This run uses the IHP SG13G2 PDK with a modified .lib file. The gates' delay, capacitance and power values were changed, so the results differ from those of the original IHP SG13G2. The other PDK files (.lef, .gds, wire RC) are unchanged.

`src/rtl/band_seq_ctrl.sv`:
```
// Sequencer for a bank of FIR band engines sharing one circular sample queue.
// Optional sticky overrun flag is enabled by defining OVRN_STICKY_EN.
module band_seq_ctrl #(
  parameter int DEPTH = 1024,
  parameter int TAPS  = 1021
) (
  input  logic                     clk,
  input  logic                     rst_n,
  input  logic                     sample_vld,
  output logic                     wrt_en,
  output logic [$clog2(DEPTH)-1:0] wrt_ptr,
  output logic [$clog2(DEPTH)-1:0] rd_ptr,
  output logic                     seq,
  output logic                     out_vld,
  output logic                     busy,
  output logic                     ovrn
);

  localparam int AW = $clog2(DEPTH);
  localparam logic [AW-1:0] TAPS_W   = AW'(TAPS);
  localparam logic [AW-1:0] LAST_TAP = AW'(TAPS - 1);
  localparam logic [AW-1:0] ONE      = AW'(1);
  localparam logic [AW-1:0] ZERO     = {AW{1'b0}};

  typedef enum logic [1:0] {
    FILL  = 2'd0,
    IDLE  = 2'd1,
    RUN   = 2'd2,
    DRAIN = 2'd3
  } state_t;

  state_t        state, state_nxt;
  logic [AW-1:0] cnt, cnt_nxt;
  logic [AW-1:0] wrt_ptr_nxt, rd_ptr_nxt;
  logic          out_vld_nxt, seq_nxt, busy_nxt;
  logic          accept;

  // Samples are only taken while not busy; the write strobe is combinational.
  assign accept = sample_vld & ((state == FILL) | (state == IDLE));
  assign wrt_en = accept & rst_n;

  // Next-state, counter and pointer logic.
  always_comb begin
    state_nxt   = state;
    cnt_nxt     = cnt;
    wrt_ptr_nxt = wrt_ptr;
    rd_ptr_nxt  = rd_ptr;
    out_vld_nxt = 1'b0;

    if (accept) begin
      wrt_ptr_nxt = wrt_ptr + ONE;
    end else begin
      wrt_ptr_nxt = wrt_ptr;
    end

    case (state)
      FILL: begin
        if (accept) begin
          if (cnt == LAST_TAP) begin
            state_nxt = IDLE;
            cnt_nxt   = ZERO;
          end else begin
            cnt_nxt = cnt + ONE;
          end
        end else begin
          cnt_nxt = cnt;
        end
      end
      IDLE: begin
        if (accept) begin
          state_nxt  = RUN;
          cnt_nxt    = ZERO;
          // oldest retained sample: the newest is the one written now
          rd_ptr_nxt = wrt_ptr + ONE - TAPS_W;
        end else begin
          state_nxt = IDLE;
        end
      end
      RUN: begin
        if (cnt == LAST_TAP) begin
          state_nxt = DRAIN;
          cnt_nxt   = ZERO;
        end else begin
          cnt_nxt    = cnt + ONE;
          rd_ptr_nxt = rd_ptr + ONE;
        end
      end
      DRAIN: begin
        if (cnt == ONE) begin
          state_nxt   = IDLE;
          cnt_nxt     = ZERO;
          out_vld_nxt = 1'b1;
        end else begin
          cnt_nxt = cnt + ONE;
        end
      end
      default: begin
        state_nxt = FILL;
        cnt_nxt   = ZERO;
      end
    endcase

    seq_nxt  = (state_nxt == RUN);
    busy_nxt = (state_nxt == RUN) | (state_nxt == DRAIN);
  end

  // State and registered-output flops.
  always_ff @(posedge clk or negedge rst_n) begin
    if (!rst_n) begin
      state   <= FILL;
      cnt     <= ZERO;
      wrt_ptr <= ZERO;
      rd_ptr  <= ZERO;
      out_vld <= 1'b0;
      seq     <= 1'b0;
      busy    <= 1'b0;
    end else begin
      state   <= state_nxt;
      cnt     <= cnt_nxt;
      wrt_ptr <= wrt_ptr_nxt;
      rd_ptr  <= rd_ptr_nxt;
      out_vld <= out_vld_nxt;
      seq     <= seq_nxt;
      busy    <= busy_nxt;
    end
  end

`ifdef OVRN_STICKY_EN
  // Sticky overrun: any sample arriving while busy is lost.
  always_ff @(posedge clk or negedge rst_n) begin
    if (!rst_n) begin
      ovrn <= 1'b0;
    end else begin
      ovrn <= ovrn | (sample_vld & busy);
    end
  end
`else
  assign ovrn = 1'b0;
`endif

endmodule

```
`config.mk`:
```
export PLATFORM = ihp-sg13g2
export DESIGN_NAME = band_seq_ctrl
export DESIGN_NICKNAME = d
export VERILOG_FILES = /design/src/rtl/band_seq_ctrl.sv
export SDC_FILE = /design/constraint.sdc
export NUM_CORES = 1
export LEC_CHECK = 0
export BUFFER_PORTS_ARGS = -buffer_cell sg13g2_buf_2
export CORE_MARGIN = 18
export CORE_UTILIZATION = 55
export CTS_CLUSTER_SIZE = 5
export DETAILED_ROUTE_END_ITERATION = 8
export LIB_FILES = /design/modified/sg13g2_stdcell_typ_1p20V_25C.lib
export PLACE_DENSITY = 0.79
export SLEW_MARGIN = 20
export SYNTH_ARGS = -nofsm -noshare
export SYNTH_HDL_FRONTEND = slang
export SYNTH_SLANG_ARGS = --single-unit
```
`constraint.sdc`:
```
create_clock -name clk -period 1.7 [get_ports clk]
set_input_delay 0.255 -clock clk [delete_from_list [all_inputs] [get_ports clk]]
set_output_delay 0.255 -clock clk [all_outputs]
set_load 0.05 [all_outputs]
```
`ihp-sg13g2_excerpts/config.mk`:
```
# Excerpt of ihp-sg13g2/config.mk
# A value set with ?= is a default, which the design's own settings replace.
export DONT_USE_CELLS += \
sg13g2_lgcp_1 \
sg13g2_sighold \
sg13g2_slgcp_1 \
sg13g2_dfrbp_2
export CORE_MARGIN ?= 17.5
export PLACE_DENSITY ?= 0.65
export MIN_ROUTING_LAYER    ?= Metal2
export MAX_ROUTING_LAYER    ?= Metal5
```
`ihp-sg13g2_excerpts/tech.lef`:
```
# Excerpt of ihp-sg13g2/lef/sg13g2_tech.lef
LAYER Metal2
  TYPE ROUTING ;
  DIRECTION VERTICAL ;
  PITCH 0.48 ;
  WIDTH 0.20 ;
END Metal2
LAYER Metal3
  TYPE ROUTING ;
  DIRECTION HORIZONTAL ;
  PITCH 0.42 ;
  WIDTH 0.20 ;
END Metal3
LAYER Metal4
  TYPE ROUTING ;
  DIRECTION VERTICAL ;
  PITCH 0.48 ;
  WIDTH 0.20 ;
END Metal4
LAYER Metal5
  TYPE ROUTING ;
  DIRECTION HORIZONTAL ;
  PITCH 0.42 ;
  WIDTH 0.20 ;
END Metal5
# Excerpt of ihp-sg13g2/lef/sg13g2_stdcell.lef
SITE CoreSite
  CLASS CORE ;
  SIZE 0.48 BY 3.78 ;
END CoreSite
```
`ihp-sg13g2_excerpts/setRC.tcl`:
```
# Excerpt of ihp-sg13g2/setRC.tcl
# kohm/um and pF/um, for estimates until the routed wires are extracted.
set_layer_rc -layer Metal2 -resistance 2.53519E-03 -capacitance 1.69121E-04
set_layer_rc -layer Metal3 -resistance 1.54329E-03 -capacitance 1.82832E-04
set_layer_rc -layer Metal4 -resistance 6.31424E-04 -capacitance 1.66454E-04
set_layer_rc -layer Metal5 -resistance 6.84051E-04 -capacitance 8.57431E-05
set_wire_rc -signal -resistance 2.07259E-03 -capacitance 1.73072E-04
set_wire_rc -clock -resistance 2.48603E-03 -capacitance 1.44812E-04
```
`ihp-sg13g2_excerpts/modified/cells.lib`:
```
/* modified .lib: these are not the original PDK's values */
/* An excerpt, not the whole library; the values are the modified ones that the flow read. Cells:
   for some kinds of gate, the type with the most instances after synthesis of the first run. It
   also covers part of the worst setup path after synthesis of the first run. Delay tables are given
   for some arcs of that path, cut to the rows and columns near its slews and loads. Where several
   tables fit an arc's edges, the slowest sets its delay; tables that set no delay on this path are
   left out. Further tables are examples, with their first few index points only. Everything else is
   left out. */
/* /design/modified/sg13g2_stdcell_typ_1p20V_25C.lib (modified) */
library (sg13g2_stdcell_typ_1p20V_25C) {
  delay_model : table_lookup;
  capacitive_load_unit (1,pf);
  leakage_power_unit : "1pW";
  time_unit : "1ns";
  voltage_unit : "1V";
  nom_voltage : 1.2;
  power_lut_template (POWER_7x7ds1) {
    variable_1 : input_transition_time;
    variable_2 : total_output_net_capacitance;
  }
  lu_table_template (TIMING_DELAY_7x7ds1) {
    variable_1 : input_net_transition;
    variable_2 : total_output_net_capacitance;
  }
  power_lut_template (passive_POWER_7x1ds1) {
    variable_1 : input_transition_time;
  }
  cell (sg13g2_a21o_1) {
    area : 12.7008;
    pin (X) {
      direction : "output";
      function : "((A1*A2)+B1)";
      max_capacitance : 0.3;
      timing () {
        related_pin : "A2";
        timing_sense : positive_unate;
        timing_type : combinational;
        when : "!B1";
        cell_rise (TIMING_DELAY_7x7ds1) {
          index_1 ("0.0186, 0.0966");
          index_2 ("0.001, 0.0234");
          values ( \
            "0.0584367, 0.107142", \
            "0.0813586, 0.130356" \
          );
        }
      }
    }
    pin (A1) {
      direction : "input";
      capacitance : 0.00230994;
      rise_capacitance : 0.00230348;
      fall_capacitance : 0.00231641;
    }
    pin (A2) {
      direction : "input";
      capacitance : 0.00238624;
      rise_capacitance : 0.00242368;
      fall_capacitance : 0.00234879;
    }
    pin (B1) {
      direction : "input";
      capacitance : 0.00223689;
      rise_capacitance : 0.00229157;
      fall_capacitance : 0.00218221;
    }
  }
  cell (sg13g2_a21oi_1) {
    area : 9.072;
    cell_leakage_power : 146.531;
    pin (Y) {
      direction : "output";
      function : "!((A1*A2)+B1)";
      max_capacitance : 0.3;
    }
    pin (A1) {
      direction : "input";
      capacitance : 0.00256183;
      rise_capacitance : 0.00253803;
      fall_capacitance : 0.00258563;
    }
    pin (A2) {
      direction : "input";
      capacitance : 0.00259207;
      rise_capacitance : 0.00263145;
      fall_capacitance : 0.00255269;
    }
    pin (B1) {
      direction : "input";
      capacitance : 0.00244655;
      rise_capacitance : 0.00250648;
      fall_capacitance : 0.00238662;
    }
  }
  cell (sg13g2_and2_1) {
    area : 9.072;
    cell_leakage_power : 192.654;
    pin (X) {
      direction : "output";
      function : "(A*B)";
      max_capacitance : 0.3;
    }
    pin (A) {
      direction : "input";
      capacitance : 0.00180522;
      rise_capacitance : 0.0018065;
      fall_capacitance : 0.00180393;
    }
    pin (B) {
      direction : "input";
      capacitance : 0.00180065;
      rise_capacitance : 0.00183854;
      fall_capacitance : 0.00176275;
    }
  }
  cell (sg13g2_and3_1) {
    area : 12.7008;
    pin (X) {
      direction : "output";
      function : "(A*B*C)";
      max_capacitance : 0.3;
      timing () {
        related_pin : "A";
        timing_sense : positive_unate;
        timing_type : combinational;
        cell_rise (TIMING_DELAY_7x7ds1) {
          index_1 ("0.0966, 0.174, 0.3294");
          index_2 ("0.001, 0.0234");
          values ( \
            "0.087624, 0.142429", \
            "0.104291, 0.160201", \
            "0.128487, 0.186065" \
          );
        }
      }
    }
    pin (A) {
      direction : "input";
      capacitance : 0.00180036;
      rise_capacitance : 0.00179531;
      fall_capacitance : 0.00180541;
    }
    pin (B) {
      direction : "input";
      capacitance : 0.00178523;
      rise_capacitance : 0.00181514;
      fall_capacitance : 0.00175533;
    }
    pin (C) {
      direction : "input";
      capacitance : 0.00179096;
      rise_capacitance : 0.00182939;
      fall_capacitance : 0.00175253;
    }
  }
  cell (sg13g2_buf_8) {
    area : 23.5872;
    cell_leakage_power : 1032.11;
    pin (X) {
      direction : "output";
      function : "A";
      max_capacitance : 2.4;
      timing () {
        related_pin : "A";
        timing_sense : positive_unate;
        timing_type : combinational;
        cell_rise (TIMING_DELAY_7x7ds1) {
          index_1 ("0.0186, 0.0966");
          index_2 ("0.001, 0.1872");
          values ( \
            "0.0346396, 0.0798008", \
            "0.0580807, 0.103971" \
          );
        }
      }
    }
    pin (A) {
      direction : "input";
      capacitance : 0.00616736;
      rise_capacitance : 0.00627037;
      fall_capacitance : 0.00606436;
    }
  }
  cell (sg13g2_dfrbpq_1) {
    area : 48.9888;
    cell_leakage_power : 479.885;
    pin (Q) {
      direction : "output";
      function : "IQ";
      max_capacitance : 0.3;
      timing () {
        related_pin : "CLK";
        timing_sense : non_unate;
        timing_type : rising_edge;
        cell_rise (TIMING_DELAY_7x7ds1) {
          index_1 ("0.0186, 0.0966, 0.174");
          index_2 ("0.039, 0.0648, 0.108, 0.18");
          values ( \
            "0.307252, 0.390621, 0.529289, 0.760335", \
            "0.351635, 0.434589, 0.57335, 0.804542", \
            "0.381258, 0.4642, 0.602917, 0.834018" \
          );
        }
      }
    }
    pin (CLK) {
      direction : "input";
      capacitance : 0.00238192;
      rise_capacitance : 0.00255364;
      fall_capacitance : 0.00218159;
      internal_power () {
        rise_power (passive_POWER_7x1ds1) {
          index_1 ("0.0186, 0.0966");
          values ( \
            "0.0101631, 0.00980766" \
          );
        }
      }
    }
    pin (D) {
      direction : "input";
      capacitance : 0.00122087;
      rise_capacitance : 0.0012122;
      fall_capacitance : 0.00122956;
    }
    pin (RESET_B) {
      direction : "input";
      capacitance : 0.00437453;
      rise_capacitance : 0.00438307;
      fall_capacitance : 0.00436741;
    }
    ff (IQ,IQN) {
      clear : "RESET_B'";
      clocked_on : "CLK";
      next_state : "D";
    }
  }
  cell (sg13g2_inv_1) {
    area : 5.4432;
    cell_leakage_power : 107.105;
    pin (Y) {
      direction : "output";
      function : "!(A)";
      max_capacitance : 0.3;
      timing () {
        related_pin : "A";
        timing_sense : negative_unate;
        timing_type : combinational;
        cell_rise (TIMING_DELAY_7x7ds1) {
          index_1 ("0.0186, 0.0966");
          index_2 ("0.001, 0.0234");
          values ( \
            "0.0164518, 0.0679175", \
            "0.0318667, 0.101903" \
          );
        }
      }
    }
    pin (A) {
      direction : "input";
      capacitance : 0.00229396;
      rise_capacitance : 0.00233536;
      fall_capacitance : 0.00225257;
    }
  }
  cell (sg13g2_mux2_1) {
    area : 18.144;
    cell_leakage_power : 288.217;
    pin (X) {
      direction : "output";
      function : "(!S*A0)+(S*A1)";
      max_capacitance : 0.3;
      timing () {
        related_pin : "A0";
        timing_sense : positive_unate;
        timing_type : combinational;
        cell_rise (TIMING_DELAY_7x7ds1) {
          index_1 ("0.0186, 0.0966");
          index_2 ("0.001, 0.0234");
          values ( \
            "0.0723191, 0.136964", \
            "0.104828, 0.169777" \
          );
        }
      }
    }
    pin (A0) {
      direction : "input";
      capacitance : 0.00222444;
      rise_capacitance : 0.00225841;
      fall_capacitance : 0.00219046;
    }
    pin (A1) {
      direction : "input";
      capacitance : 0.00230769;
      rise_capacitance : 0.00234152;
      fall_capacitance : 0.00227386;
    }
    pin (S) {
      direction : "input";
      capacitance : 0.00404025;
      rise_capacitance : 0.00407727;
      fall_capacitance : 0.00400322;
    }
  }
  cell (sg13g2_nand2_1) {
    area : 7.2576;
    cell_leakage_power : 168.991;
    pin (Y) {
      direction : "output";
      function : "!(A*B)";
      max_capacitance : 0.3;
    }
    pin (A) {
      direction : "input";
      capacitance : 0.00256848;
      rise_capacitance : 0.0026056;
      fall_capacitance : 0.00253136;
    }
    pin (B) {
      direction : "input";
      capacitance : 0.00265053;
      rise_capacitance : 0.00275547;
      fall_capacitance : 0.00254558;
    }
  }
  cell (sg13g2_nand4_1) {
    area : 10.8864;
    pin (Y) {
      direction : "output";
      function : "!(A*B*C*D)";
      max_capacitance : 0.3;
      timing () {
        related_pin : "C";
        timing_sense : negative_unate;
        timing_type : combinational;
        cell_fall (TIMING_DELAY_7x7ds1) {
          index_1 ("0.0186, 0.0966");
          index_2 ("0.001, 0.0234");
          values ( \
            "0.0506814, 0.164553", \
            "0.0670976, 0.183745" \
          );
        }
      }
    }
    pin (A) {
      direction : "input";
      capacitance : 0.00255522;
      rise_capacitance : 0.0025832;
      fall_capacitance : 0.00252723;
    }
    pin (B) {
      direction : "input";
      capacitance : 0.0026792;
      rise_capacitance : 0.00276521;
      fall_capacitance : 0.00259318;
    }
    pin (C) {
      direction : "input";
      capacitance : 0.00269587;
      rise_capacitance : 0.00279319;
      fall_capacitance : 0.00259855;
    }
    pin (D) {
      direction : "input";
      capacitance : 0.00266941;
      rise_capacitance : 0.00277793;
      fall_capacitance : 0.0025609;
    }
  }
  cell (sg13g2_nor2_1) {
    area : 7.2576;
    cell_leakage_power : 116.922;
    pin (Y) {
      direction : "output";
      function : "!(A+B)";
      max_capacitance : 0.3;
      timing () {
        related_pin : "A";
        timing_sense : negative_unate;
        timing_type : combinational;
        cell_rise (TIMING_DELAY_7x7ds1) {
          index_1 ("0.0186, 0.0966, 0.174");
          index_2 ("0.001, 0.0234, 0.039");
          values ( \
            "0.0289441, 0.119313, 0.18126", \
            "0.0452713, 0.140788, 0.202943", \
            "0.0541429, 0.159525, 0.222474" \
          );
        }
      }
    }
    pin (A) {
      direction : "input";
      capacitance : 0.00270621;
      rise_capacitance : 0.00268084;
      fall_capacitance : 0.00273157;
    }
    pin (B) {
      direction : "input";
      capacitance : 0.00259796;
      rise_capacitance : 0.00266357;
      fall_capacitance : 0.00253235;
    }
  }
  cell (sg13g2_o21ai_1) {
    area : 9.072;
    cell_leakage_power : 229.218;
    pin (Y) {
      direction : "output";
      function : "!((A1+A2)*B1)";
      max_capacitance : 0.3;
      timing () {
        related_pin : "B1";
        timing_sense : negative_unate;
        timing_type : combinational;
        when : "(!A1 * A2)";
        cell_rise (TIMING_DELAY_7x7ds1) {
          index_1 ("0.0186, 0.0966, 0.174");
          index_2 ("0.001, 0.0234");
          values ( \
            "0.030143, 0.119442", \
            "0.0574908, 0.169344", \
            "0.0718891, 0.210967" \
          );
        }
      }
      internal_power () {
        related_pin : "B1";
        rise_power (POWER_7x7ds1) {
          index_1 ("0.0186, 0.0966, 0.174");
          index_2 ("0.001, 0.0234");
          values ( \
            "0.00191602, 0.00249704", \
            "0.0017425, 0.00223001", \
            "0.00191025, 0.00206635" \
          );
        }
      }
    }
    pin (A1) {
      direction : "input";
      capacitance : 0.00337155;
      rise_capacitance : 0.00346418;
      fall_capacitance : 0.00327892;
    }
    pin (A2) {
      direction : "input";
      capacitance : 0.0033406;
      rise_capacitance : 0.00352754;
      fall_capacitance : 0.00315366;
    }
    pin (B1) {
      direction : "input";
      capacitance : 0.00320963;
      rise_capacitance : 0.00329962;
      fall_capacitance : 0.00311964;
    }
  }
  cell (sg13g2_or2_1) {
    area : 9.072;
    cell_leakage_power : 201.066;
    pin (X) {
      direction : "output";
      function : "(A+B)";
      max_capacitance : 0.3;
    }
    pin (A) {
      direction : "input";
      capacitance : 0.00237;
      rise_capacitance : 0.00236093;
      fall_capacitance : 0.00237906;
    }
    pin (B) {
      direction : "input";
      capacitance : 0.00220524;
      rise_capacitance : 0.002255;
      fall_capacitance : 0.00215546;
    }
  }
  cell (sg13g2_or4_1) {
    area : 14.5152;
    pin (X) {
      direction : "output";
      function : "(A+B+C+D)";
      max_capacitance : 0.3;
      timing () {
        related_pin : "C";
        timing_sense : positive_unate;
        timing_type : combinational;
        cell_fall (TIMING_DELAY_7x7ds1) {
          index_1 ("0.0966, 0.174, 0.3294");
          index_2 ("0.001, 0.0234");
          values ( \
            "0.155411, 0.226106", \
            "0.172717, 0.244104", \
            "0.200255, 0.274056" \
          );
        }
      }
    }
    pin (A) {
      direction : "input";
      capacitance : 0.00248434;
      rise_capacitance : 0.00249698;
      fall_capacitance : 0.00247169;
    }
    pin (B) {
      direction : "input";
      capacitance : 0.00239726;
      rise_capacitance : 0.00243096;
      fall_capacitance : 0.00236358;
    }
    pin (C) {
      direction : "input";
      capacitance : 0.00236581;
      rise_capacitance : 0.00241476;
      fall_capacitance : 0.00231688;
    }
    pin (D) {
      direction : "input";
      capacitance : 0.002287;
      rise_capacitance : 0.00238711;
      fall_capacitance : 0.00218689;
    }
  }
  cell (sg13g2_tielo) {
    area : 7.2576;
    cell_leakage_power : 104.126;
    pin (L_LO) {
      direction : "output";
      function : "0";
    }
  }
  cell (sg13g2_xnor2_1) {
    area : 14.5152;
    cell_leakage_power : 331.104;
    pin (Y) {
      direction : "output";
      function : "!(A^B)";
      max_capacitance : 0.3;
      timing () {
        related_pin : "A";
        timing_sense : non_unate;
        timing_type : combinational;
        cell_rise (TIMING_DELAY_7x7ds1) {
          index_1 ("0.0186, 0.0966, 0.174");
          index_2 ("0.001, 0.0234, 0.039");
          values ( \
            "0.0522203, 0.178958, 0.265293", \
            "0.0786603, 0.20984, 0.296524", \
            "0.0950853, 0.236512, 0.323945" \
          );
        }
      }
      internal_power () {
        related_pin : "B";
        rise_power (POWER_7x7ds1) {
          index_1 ("0.0186, 0.0966, 0.174");
          index_2 ("0.001, 0.0234, 0.039");
          values ( \
            "0.00731829, 0.00728787, 0.00712184", \
            "0.00700807, 0.00715311, 0.00711787", \
            "0.00701321, 0.00716594, 0.00711534" \
          );
        }
      }
    }
    pin (A) {
      direction : "input";
      capacitance : 0.00387904;
      rise_capacitance : 0.00390194;
      fall_capacitance : 0.00385613;
    }
    pin (B) {
      direction : "input";
      capacitance : 0.00351093;
      rise_capacitance : 0.00352563;
      fall_capacitance : 0.00349624;
    }
  }
}
```
The following results are with the modified .lib, not the original.
---- Use of the excerpt's cells after synthesis of the first run ----
cells by type
  library cell                   number  area of all instances (µm²)
  dfrbpq_1                       34      1665.6
  nor2_1                         20      145.2
  o21ai_1                        18      163.3
  xnor2_1                        14      203.2
  nand2_1                        14      101.6
  a21oi_1                        10      90.7
  inv_1                          8       43.5
  buf_8                          5       117.9
  nand4_1                        5       54.4
  a21o_1                         4       50.8
  and2_1                         4       36.3
  and3_1                         3       38.1
  mux2_1                         2       36.3
  or2_1                          2       18.1
  or4_1                          1       14.5
  tielo                          1       7.3
  types not in the excerpt (19)  52      598.6
  all cells                      197     3385.5

---- Cell delays on the worst setup path before layout of the first run ----
OpenSTA, ideal clock, no wires.
launch
  path type ............................... register to register
  clock arrival at the launching flip-flop .. 0.0000 ns
arc by arc
  library cell  arc     edges       slew at the input (ns)  fanout  load capacitance (pF)  cell delay (ns)  output arrival (ns)
  dfrbpq_1      CLK->Q  rise->rise  0.0000                  7       0.0651                 0.3811           0.3811
  and3_1        A->X    rise->rise  0.3135                  1       0.0063                 0.1395           0.5206
  buf_8         A->X    rise->rise  0.0380                  5       0.0126                 0.0433           0.5639
  nand4_1       C->Y    rise->fall  0.0129                  6       0.0168                 0.1299           0.6938
  or4_1         C->X    fall->fall  0.1605                  1       0.0031                 0.1764           0.8702
  o21ai_1       B1->Y   fall->rise  0.0355                  1       0.0024                 0.0420           0.9122
  a21o_1        A2->X   rise->rise  0.0784                  1       0.0012                 0.0765           0.9887
end of the path
  data arrival time ....................... 0.9887 ns
  data required time ...................... 1.5676 ns
  slack ................................... 0.5789 ns

The following results are with the modified .lib, not the original.
==> results of run 1 <==
-- cells by family after synthesis --
logic type,after synthesis,synth area share (%)
mux,2,1.07
simple gates,75,20.2
other cells,1,0.214
buf+inv,21,7.07
xor+xnor,26,11.1
flops,34,49.2
compound gates,38,11.1
-- area by class of cell --
| class | instances | area, um2 |
|---|---|---|
| Fill cell | 307 | 2180 |
| Sequential cell | 34 | 1670 |
| Multi-Input combinational cell | 141 | 1470 |
| Timing Repair Buffer | 38 | 323 |
| Clock buffer | 9 | 131 |
| Inverter | 9 | 61.7 |
| Clock inverter | 6 | 32.7 |
| Tie cell | 1 | 7.26 |
-- how the worst max path moves through the flow --
stage               cells after the start  slack (ps)   endpoint
floorplan                               6         580  rd_ptr[9]
global placement                        6         630  rd_ptr[9]
detailed placement                      8         600  rd_ptr[7]
CTS                                     7         600  rd_ptr[9]
global route                            7         500  rd_ptr[6]
finish                                  7         600  rd_ptr[6]
-- critical path, cell delays in order, from the launching register on --
cell      delay [ps]
dfrbpq_1         260
or2_1            100
nor4_2            30
o21ai_1          240
buf_1            120
buf_1             90
o21ai_1           60
a22oi_1           50
-- cell usage after synthesis, types with 5 or more instances --
| cell type | instances | share of area [%] |
|---|---|---|
| dfrbpq_1 | 34 | 49 |
| inv_1 | 8 | 1.3 |
| buf_8 | 5 | 3.5 |
| buf_1 | 5 | 1.1 |
| nand2_1 | 14 | 3.0 |
| nand4_1 | 5 | 1.6 |
| nor2_1 | 20 | 4.3 |
| a21oi_1 | 10 | 2.7 |
| o21ai_1 | 18 | 4.8 |
| xor2_1 | 12 | 5.1 |
| nand3_1 | 11 | 2.9 |
| xnor2_1 | 14 | 6.0 |
-- registers in the layout, indices dropped and copies added (netlist names) --
register,cells
cnt,10
rd_ptr,10
wrt_ptr,10
busy,1
out_vld,1
seq,1
state,1
-- stage by stage --
step | worst slack (ps) | instance area, um2 | std cells | total power, mW
2_1_floorplan | 579 | 3390 | 197 | 2.21
3_3_place_gp | 627 | 3530 | 223 | 2.36
3_5_place_dp | 603 | 3530 | 223 | 2.37
4_1_cts | 604 | 3690 | 238 | 2.67
5_1_grt | 501 | 3690 | 238 | 2.82
6_report | 603 | 3690 | 238 | 2.65
-- power by group --
part | internal, mW | total [mW] | switching, mW
combinational | 0.264 | 0.854 | 0.591
sequential | 1.34 | 1.50 | 0.167
clock | 0.133 | 0.297 | 0.164
-- metal layers --
metal	global-route usage [%]	up-vias
Metal1	-	768
Metal2	12.6	622
Metal3	9.80	16
Metal4	0	0
Metal5	0	-
-- placed cells by master (no fill, tap or decap), types with 2 or more instances in the layout --
cell type,count
nor2b_1,4
and4_1,2
xor2_1,12
nand3_1,11
dfrbpq_1,34
buf_2,26
a221oi_1,2
a21o_1,4
xnor2_1,14
nand4_1,5
and3_1,3
nand2_1,14
mux2_1,2
a22oi_1,4
nor2_1,20
a21oi_1,10
buf_4,9
inv_1,14
or2_1,2
buf_1,12
o21ai_1,18
and2_1,4
==> run metrics, run 1 <==
DP HPWL 3.76 mm; antenna viol nets, final 0; RePlAce Congestion 0.523; Metal3 WL 2.37 mm; diode count 0; number of global-route vias before repair 1,422; Seq cells post-synth 34; Max H-tree Level 3; maxcap violations 0; FMAX 912 MHz; Worst Path Required 1680 ps; starting DRC count in detailed routing 66; average cell area after synthesis 17.2 um2; Final #Nets 237; Area growth syn-to-layout 9.11%; RSZ-0062 raised after global routing no; initial cell density of the core 57.6%; critical hold path startpoint sample_vld; Synth warnings 1; final setup violation count 0; proportion of layout cells with a drive suffix above 1 17.2%; RR Endpoint rd_ptr[6]; maximum fanout along the worst path 8; setup tns final 0 ps; grt total ovfl 0; largest net degree at the start of global routing 9; core area 5880 um2; via count 1,406; clock sinks 34; CTS buffer count 9; post-route Metal2 wirelength 2.46 mm; wire length on Metal4 63 um; first-pass GRT wire length 7.96 mm; # IOs 28; CP Class register to register; Die Ht 114 um; Post-Route Skew 3.46 ps; top sig layer Metal4; R2R Setup Slk 600 ps; CTS tree done; I/O Buffers 26; vias per cell 5.91; post-layout min period 1100 ps; Setup Fix Bufs, Post-CTS 0; drt wl/cell 20.6 um; CTS Hold Bufs 0; max-fanout violation count 0; GR Util All Layers 5.53%; status completed; Die Footprint 13,100 um2; row cnt 20; antenna violations before repair 0; arrival time at the worst endpoint 1080 ps; CTS Buffer Depth 2; Final Cycle Share 64.5%; Final Max Tran Viols 0; Post-route DRC 0; pwr/cell area 718 nW/um2; Worst Max-Slew Pin Slew 270 ps; syn_nets 200; clock latency on the worst-skew pair 120 ps; Cell Area, Synth 3390 um2; Top FF cell, synth dfrbpq_1; clock-pin transition on the worst setup and hold timing paths 20 ps; Worst Reg-to-Reg Cells 7; Core Util, Final 62.8%; tap cells 0; Slew headroom 89.2%; root buffer cell buf_4; Post-Synthesis Cells 197; final wirelength 4.89 mm; Post-CTS Resized 0; hold path cells 3; Leak 258 nW; HP Class input pin to register; FF-to-FF Start cnt[0]; Worst Hold End busy; Worst IR Drop VDD 3.67 mV; CP Launch Point cnt[0]; Fin. Hold Viols 0; chip width 114 um; First-pass DRT Iterations 5; Worst setup EP type register; sequential share of the synthesized area 49.2%; Synth cell types 35; element type at the critical path start register; hold slack final 284 ps
Note: power is estimated with default switching activity, not from simulation.
==> run 2: changes to the inputs <==
==> constraint.sdc (replaced) <==
create_clock -name clk -period 1.1 [get_ports clk]
set_input_delay 0.165 -clock clk [delete_from_list [all_inputs] [get_ports clk]]
set_output_delay 0.165 -clock clk [all_outputs]
set_load 0.05 [all_outputs]
The following results are with the modified .lib, not the original.
==> run 2 against run 1 <==
Clock skew fell by 0.73 ps; clock power rose by 55%; die area did not move; first-iteration DRC count fell by 17%; largest cell class unchanged; via count rose by 3.0%; utilization rose by 0.99 points; critical path type unchanged.
==> run metrics, run 2 (synthesis gave the netlist of run 1 again) <==
Flop pwr share 54.6% (was 56.6%); Cell Chain, Critical Path nand3_1 -> nor4_2 -> o21ai_1 -> buf_2 -> buf_2 -> a21oi_1 -> a21o_1 (was or2_1 -> nor4_2 -> o21ai_1 -> buf_1 -> buf_1 -> o21ai_1 -> a22oi_1); drt wl/cell 21.2 um (was 20.6 um); tap cells 0 (unchanged); P_sw 1.46 mW (was 0.922 mW); max-fanout violation count 0 (unchanged); first-pass GRT wire length 8.81 mm (was 7.96 mm); diode count 0 (unchanged); RSZ-0062 raised after global routing no (unchanged); critical hold path startpoint sample_vld (unchanged); RR Endpoint rd_ptr[9] (was rd_ptr[6]); Filler cells 310 (was 307); I/O Buffers 26 (unchanged); Post-CTS Resized 0 (unchanged); initial cell density of the core 57.6% (unchanged); P_int 2.71 mW (was 1.73 mW); chip width 114 um (unchanged); Leak 249 nW (was 258 nW); Worst Path Required 1090 ps (was 1680 ps); DP HPWL 4.06 mm (was 3.76 mm); Combinational Power Share 34.4% (was 32.2%); final setup violation count 0 (unchanged); power after layout 4.17 mW (was 2.65 mW); Fin. Hold Viols 0 (unchanged); DP Area 3590 um2 (was 3530 um2); Crit path top cell by count buf_2; CP Launch Point cnt[3] (was cnt[0]); Largest regs cnt (10), rd_ptr (10), wrt_ptr (10) (unchanged); setup tns final 0 ps (unchanged); clock-pin transition on the worst setup and hold timing paths 20 ps (about the same); antenna violations before repair 0 (unchanged); Max H-tree Level 3 (unchanged); HP Class input pin to register (unchanged); CP endpoint rd_ptr[9] (was rd_ptr[6]); grt total ovfl 0 (unchanged); pwr/cell area 1110 nW/um2 (was 718 nW/um2); vias per cell 5.91 (about the same); proportion of layout cells with a drive suffix above 1 18.4% (was 17.2%); Worst setup EP type register (unchanged); Final Max Tran Viols 0 (unchanged); most common cell after layout, fill and taps aside dfrbpq_1 (unchanged); root buffer cell buf_4 (unchanged); R2R Setup Slk 90 ps (was 600 ps); Final #Nets 244 (was 237); Post-route DRC 0 (unchanged); antenna viol nets, final 0 (unchanged); CTS tree done (unchanged); First-pass DRT Iterations 4 (was 5); Worst Reg-to-Reg Cells 7 (unchanged); most frequent cells in the layout 32 x dfrbpq_1, 28 x buf_2, 20 x nor2_1 (was 34 x dfrbpq_1, 26 x buf_2, 20 x nor2_1); clock sinks 34 (unchanged); row cnt 20 (unchanged); # IOs 28 (unchanged); starting DRC count in detailed routing 55 (was 66); maxcap violations 0 (unchanged); largest net degree at the start of global routing 9 (unchanged); Die Ht 114 um (unchanged); FF-to-FF Start cnt[3] (was cnt[0]); switching share of total power 35.1% (was 34.7%); arrival time at the worst endpoint 990 ps (was 1080 ps); CTS Buffer Depth 2 (unchanged); Area growth syn-to-layout 10.8% (was 9.11%); CTS Hold Bufs 0 (unchanged); final wirelength 5.20 mm (was 4.89 mm); Post-Route Skew 2.73 ps (was 3.46 ps); Critical Path Max Stage Delay 250 ps (was 260 ps); clock latency on the worst-skew pair 120 ps (about the same); CTS buffer count 9 (unchanged); crit path max-delay cell type dfrbpq_1 (unchanged); Die Footprint 13,100 um2 (unchanged); core area 5880 um2 (unchanged); post-route cell area 3750 um2 (was 3690 um2); Worst Max-Slew Pin Slew 207 ps (was 270 ps); FMAX 994 MHz (was 912 MHz); number of global-route vias before repair 1,498 (was 1,422); GR Util All Layers 6.14% (was 5.53%); Final Cycle Share 91.5% (was 64.5%); Worst IR Drop VDD 13.0 mV (was 3.67 mV); element type at the critical path start register (unchanged); post-layout min period 1010 ps (was 1100 ps); status completed (unchanged); RePlAce Congestion 0.520 (was 0.523); via count 1,448 (was 1,406); Setup Fix Bufs, Post-CTS 0 (unchanged); maximum fanout along the worst path 8 (unchanged); Core Util, Final 63.8% (was 62.8%); share of total power in the clock network 11.1% (was 11.2%); CP Class register to register (unchanged); Slew headroom 91.8% (was 89.2%)
[run 2: worst min-delay path by stage]
stage	to	slack, ps	cells past startpoint
after CTS	busy	190	3
final	busy	200	3
after detailed placement	rd_ptr[8]	290	2
after global routing	busy	220	3
after floorplan	busy	260	2
after global placement	rd_ptr[8]	290	2
[run 2: critical path, delay by kind of cell, from the launching register on]
family | cells | cell delay (ps)
simple gates | 2 | 230
buf+inv | 2 | 150
flops | 1 | 250
compound gates | 3 | 250
[run 2: per-stage QoR]
step,instances,worst slack [ps],hold slack [ps]
floorplan,197,17.6,256
global placement,230,135,286
detailed placement,230,118,287
CTS,245,106,193
global route,245,5.41,218
finish,245,93.9,201
[run 2: power groups by stage]
stage | sequential (mW) | clock (mW) | combinational [mW]
finish | 2.28 | 0.461 | 1.43
global route | 2.32 | 0.545 | 1.59
CTS | 2.28 | 0.480 | 1.44
detailed placement | 2.29 | 0 | 1.43
global placement | 2.28 | 0 | 1.41
floorplan | 2.69 | 0 | 0.733
[run 2: area by class of cell]
type	instances	area [um2]	share of cell area [%]
Clock buffer	9	131	3.48
Clock inverter	6	32.7	0.870
Inverter	9	61.7	1.64
Multi-Input combinational cell	141	1470	39.3
Sequential cell	34	1670	44.5
Tie cell	1	7.26	0.193
Timing Repair Buffer	45	377	10.1
[run 2: routing by layer]
layer | wire [um] | global-route usage (%) | vias to the layer above
Metal2 | 2660 | 14.9 | 641
Metal1 | - | - | 784
Metal5 | 0 | 0 | -
Metal4 | 100 | 0 | 0
Metal3 | 2450 | 10.2 | 23
==> run 3: changes to the inputs <==
--- a/config.mk
+++ b/config.mk
@@ -7,11 +7,11 @@
 export LEC_CHECK = 0
 export BUFFER_PORTS_ARGS = -buffer_cell sg13g2_buf_2
 export CORE_MARGIN = 18
-export CORE_UTILIZATION = 55
+export CORE_UTILIZATION = 51
 export CTS_CLUSTER_SIZE = 5
 export DETAILED_ROUTE_END_ITERATION = 8
 export LIB_FILES = /design/modified/sg13g2_stdcell_typ_1p20V_25C.lib
-export PLACE_DENSITY = 0.79
+export PLACE_DENSITY = 0.77
 export SLEW_MARGIN = 20
 export SYNTH_ARGS = -nofsm -noshare
 export SYNTH_HDL_FRONTEND = slang
==> constraint.sdc (replaced) <==
create_clock -name clk -period 0.8 [get_ports clk]
set_input_delay 0.12 -clock clk [delete_from_list [all_inputs] [get_ports clk]]
set_output_delay 0.12 -clock clk [all_outputs]
set_load 0.05 [all_outputs]
The following results are with the modified .lib, not the original.
==> run 3 against run 2 <==
Global-route usage grew 0.27 points; the flow now finishes with violations (negative setup slack); critical path depth shrank 1; via count grew 14%; sequential power grew 33%; power grew 50%; count of clock-buffer cells in the layout grew 1.
==> run metrics, run 3 (synthesis gave the netlist of run 1 again) <==
max-fanout violation count 0 (unchanged); root buffer cell buf_4 (unchanged); PnR worst setup slack -53.6 ps (was 93.9 ps); pwr/cell area 1440 nW/um2 (was 1110 nW/um2); CTS Buffer Depth 2 (unchanged); Metal4 usage 0% (unchanged); Final Max Tran Viols 0 (unchanged); HP Class input pin to register (unchanged); grt total ovfl 0 (unchanged); GR Util All Layers 6.41% (was 6.14%); number of global-route vias before repair 1,690 (was 1,498); final wirelength 6.26 mm (was 5.20 mm); row cnt 21 (was 20); Die Footprint 13,800 um2 (was 13,100 um2); Worst IR Drop VDD 8.60 mV (was 13.0 mV); final cell count without fillers 300 (was 245); clock sinks 34 (unchanged); proportion of layout cells with a drive suffix above 1 31.0% (was 18.4%); maximum fanout along the worst path 2 (was 8); # IOs 28 (unchanged); Placed Cells 272 (was 230); Final #Nets 299 (was 244); core area 6440 um2 (was 5880 um2); FMAX 1170 MHz (was 994 MHz); most common cell after layout, fill and taps aside buf_1 (was dfrbpq_1); Filler cells 321 (was 310); I/O Buffers 26 (unchanged); maxcap violations 0 (unchanged); Largest regs cnt (10), rd_ptr (10), wrt_ptr (10) (unchanged); hold slack final 152 ps (was 201 ps); R2R Setup Slk -50 ps (was 90 ps); tap cells 0 (unchanged); arrival time at the worst endpoint 840 ps (was 990 ps); Flop pwr share 48.6% (was 54.6%); Combinational Power Share 40.3% (was 34.4%); first-pass GRT wire length 9.87 mm (was 8.81 mm); Metal2 Usage GRT 17.0% (was 14.9%); Worst Max-Slew Pin Slew 128 ps (was 207 ps); clock latency on the worst-skew pair 120 ps (about the same); RSZ-0062 raised after global routing yes (was no); switching share of total power 35.4% (was 35.1%); final setup violation count 8 (was 0); post-layout min period 854 ps (was 1010 ps); antenna violations before repair 0 (unchanged); diode count 0 (unchanged); CTS tree done (unchanged); status complete, but fails checks (was completed); Post-route DRC 0 (unchanged); initial cell density of the core 52.6% (was 57.6%); Fin. Hold Viols 0 (unchanged); global routing's busiest layer Metal2 (unchanged); antenna viol nets, final 0 (unchanged); failing checks negative setup slack; multi-input combinational cell area 1540 um2 (was 1470 um2); element type at the critical path start register (unchanged); Area growth syn-to-layout 28.8% (was 10.8%); via count 1,655 (was 1,448); CP Class register to register (unchanged); most frequent cells in the layout 54 x buf_1, 41 x buf_2, 20 x dfrbpq_1 (was 32 x dfrbpq_1, 28 x buf_2, 20 x nor2_1); Max H-tree Level 3 (unchanged); Worst Path Required 790 ps (was 1090 ps); clock-pin transition on the worst setup and hold timing paths 30 ps (was 20 ps); RePlAce Congestion 0.472 (was 0.520); Post-Route Skew 3.91 ps (was 2.73 ps); Die Ht 117 um (was 114 um); CTS buffer count 9 (unchanged); P_int 4.05 mW (was 2.71 mW); share of total power in the clock network 11.1% (about the same); vias per cell 5.52 (was 5.91); chip width 117 um (was 114 um); DP Area 3950 um2 (was 3590 um2); DP HPWL 4.55 mm (was 4.06 mm); Reg area 1690 um2 (was 1670 um2); starting DRC count in detailed routing 110 (was 55); Leak 260 nW (was 249 nW); First-pass DRT Iterations 4 (unchanged); drt wl/cell 20.9 um (was 21.2 um); P_sw 2.22 mW (was 1.46 mW); Metal3 GRT Util 9.63% (was 10.2%); Final Cycle Share 107% (was 91.5%); largest net degree at the start of global routing 9 (unchanged); post-route cell area 4360 um2 (was 3750 um2); Slew headroom 94.9% (was 91.8%); Worst setup EP type register (unchanged)
[run 3: path summary, 6_finish.rpt]
check                      depth (start not counted)        from   endpoint
hold reg to reg                                    2  wrt_ptr[0]  rd_ptr[0]
setup / recovery                                   6  wrt_ptr[5]  rd_ptr[9]
hold / removal                                     3  sample_vld       busy
min in group asynchronous                          1       rst_n     cnt[6]
setup reg to reg                                   6  wrt_ptr[5]  rd_ptr[9]
max in group asynchronous                          3       rst_n        seq
[run 3: final cells by class]
class / count / area share, %
inverters: 9 / 1.58
clock buffers: 10 / 3.33
flip-flops and latches: 34 / 38.8
clock inverters: 5 / 0.624
multi-input cells: 141 / 35.3
repair buffers: 100 / 20.2
tie cells: 1 / 0.166
[run 3: worst max-delay path, stage by stage, from the launching register on]
cell and delay [ps]:
dfrbpq_2 210, and4_1 120, buf_2 50, nand4_1 60, xor2_1 110, o21ai_1 110, a21o_1 80
[run 3: repair_timing]
| item | in CTS | in global routing |
|---|---|---|
| pin swaps | 19 | 15 |
| hold buffers | 0 | 0 |
| endpoints found under the hold margin | 0 | 0 |
| setup endpoints to repair | 12 | 24 |
| setup buffers | 6 | 11 |
| gates resized for setup | 9 | 20 |
[run 3: per-layer routing]
layer	share of wire [%]	vias up	routed length (um)
Metal5	0	-	0
Metal1	-	900	-
Metal2	57	734	3560
Metal3	41	21	2580
Metal4	1.9	0	118
[run 3: metrics by stage]
| stage | setup TNS (ps) | power [mW] | util [%] | worst slack [ps] |
|---|---|---|---|---|
| after floorplan | -1300 | 4.81 | - | -211 |
| after global placement | -32.5 | 5.30 | 61.3 | -23.4 |
| after detailed placement | -199 | 5.36 | 61.3 | -33.7 |
| after CTS | -93.8 | 6.12 | 65.3 | -28.8 |
| after global routing | -876 | 6.64 | 67.7 | -82.5 |
| final | -163 | 6.26 | 67.7 | -53.6 |
[run 3: power by group through the flow]
stage / combinational (mW) / sequential, mW / clock (mW)
global placement: 2.27 / 3.04 / 0
finish: 2.52 / 3.04 / 0.697
floorplan: 1.06 / 3.76 / 0
detailed placement: 2.31 / 3.05 / 0
CTS: 2.38 / 3.04 / 0.704
global route: 2.76 / 3.08 / 0.789
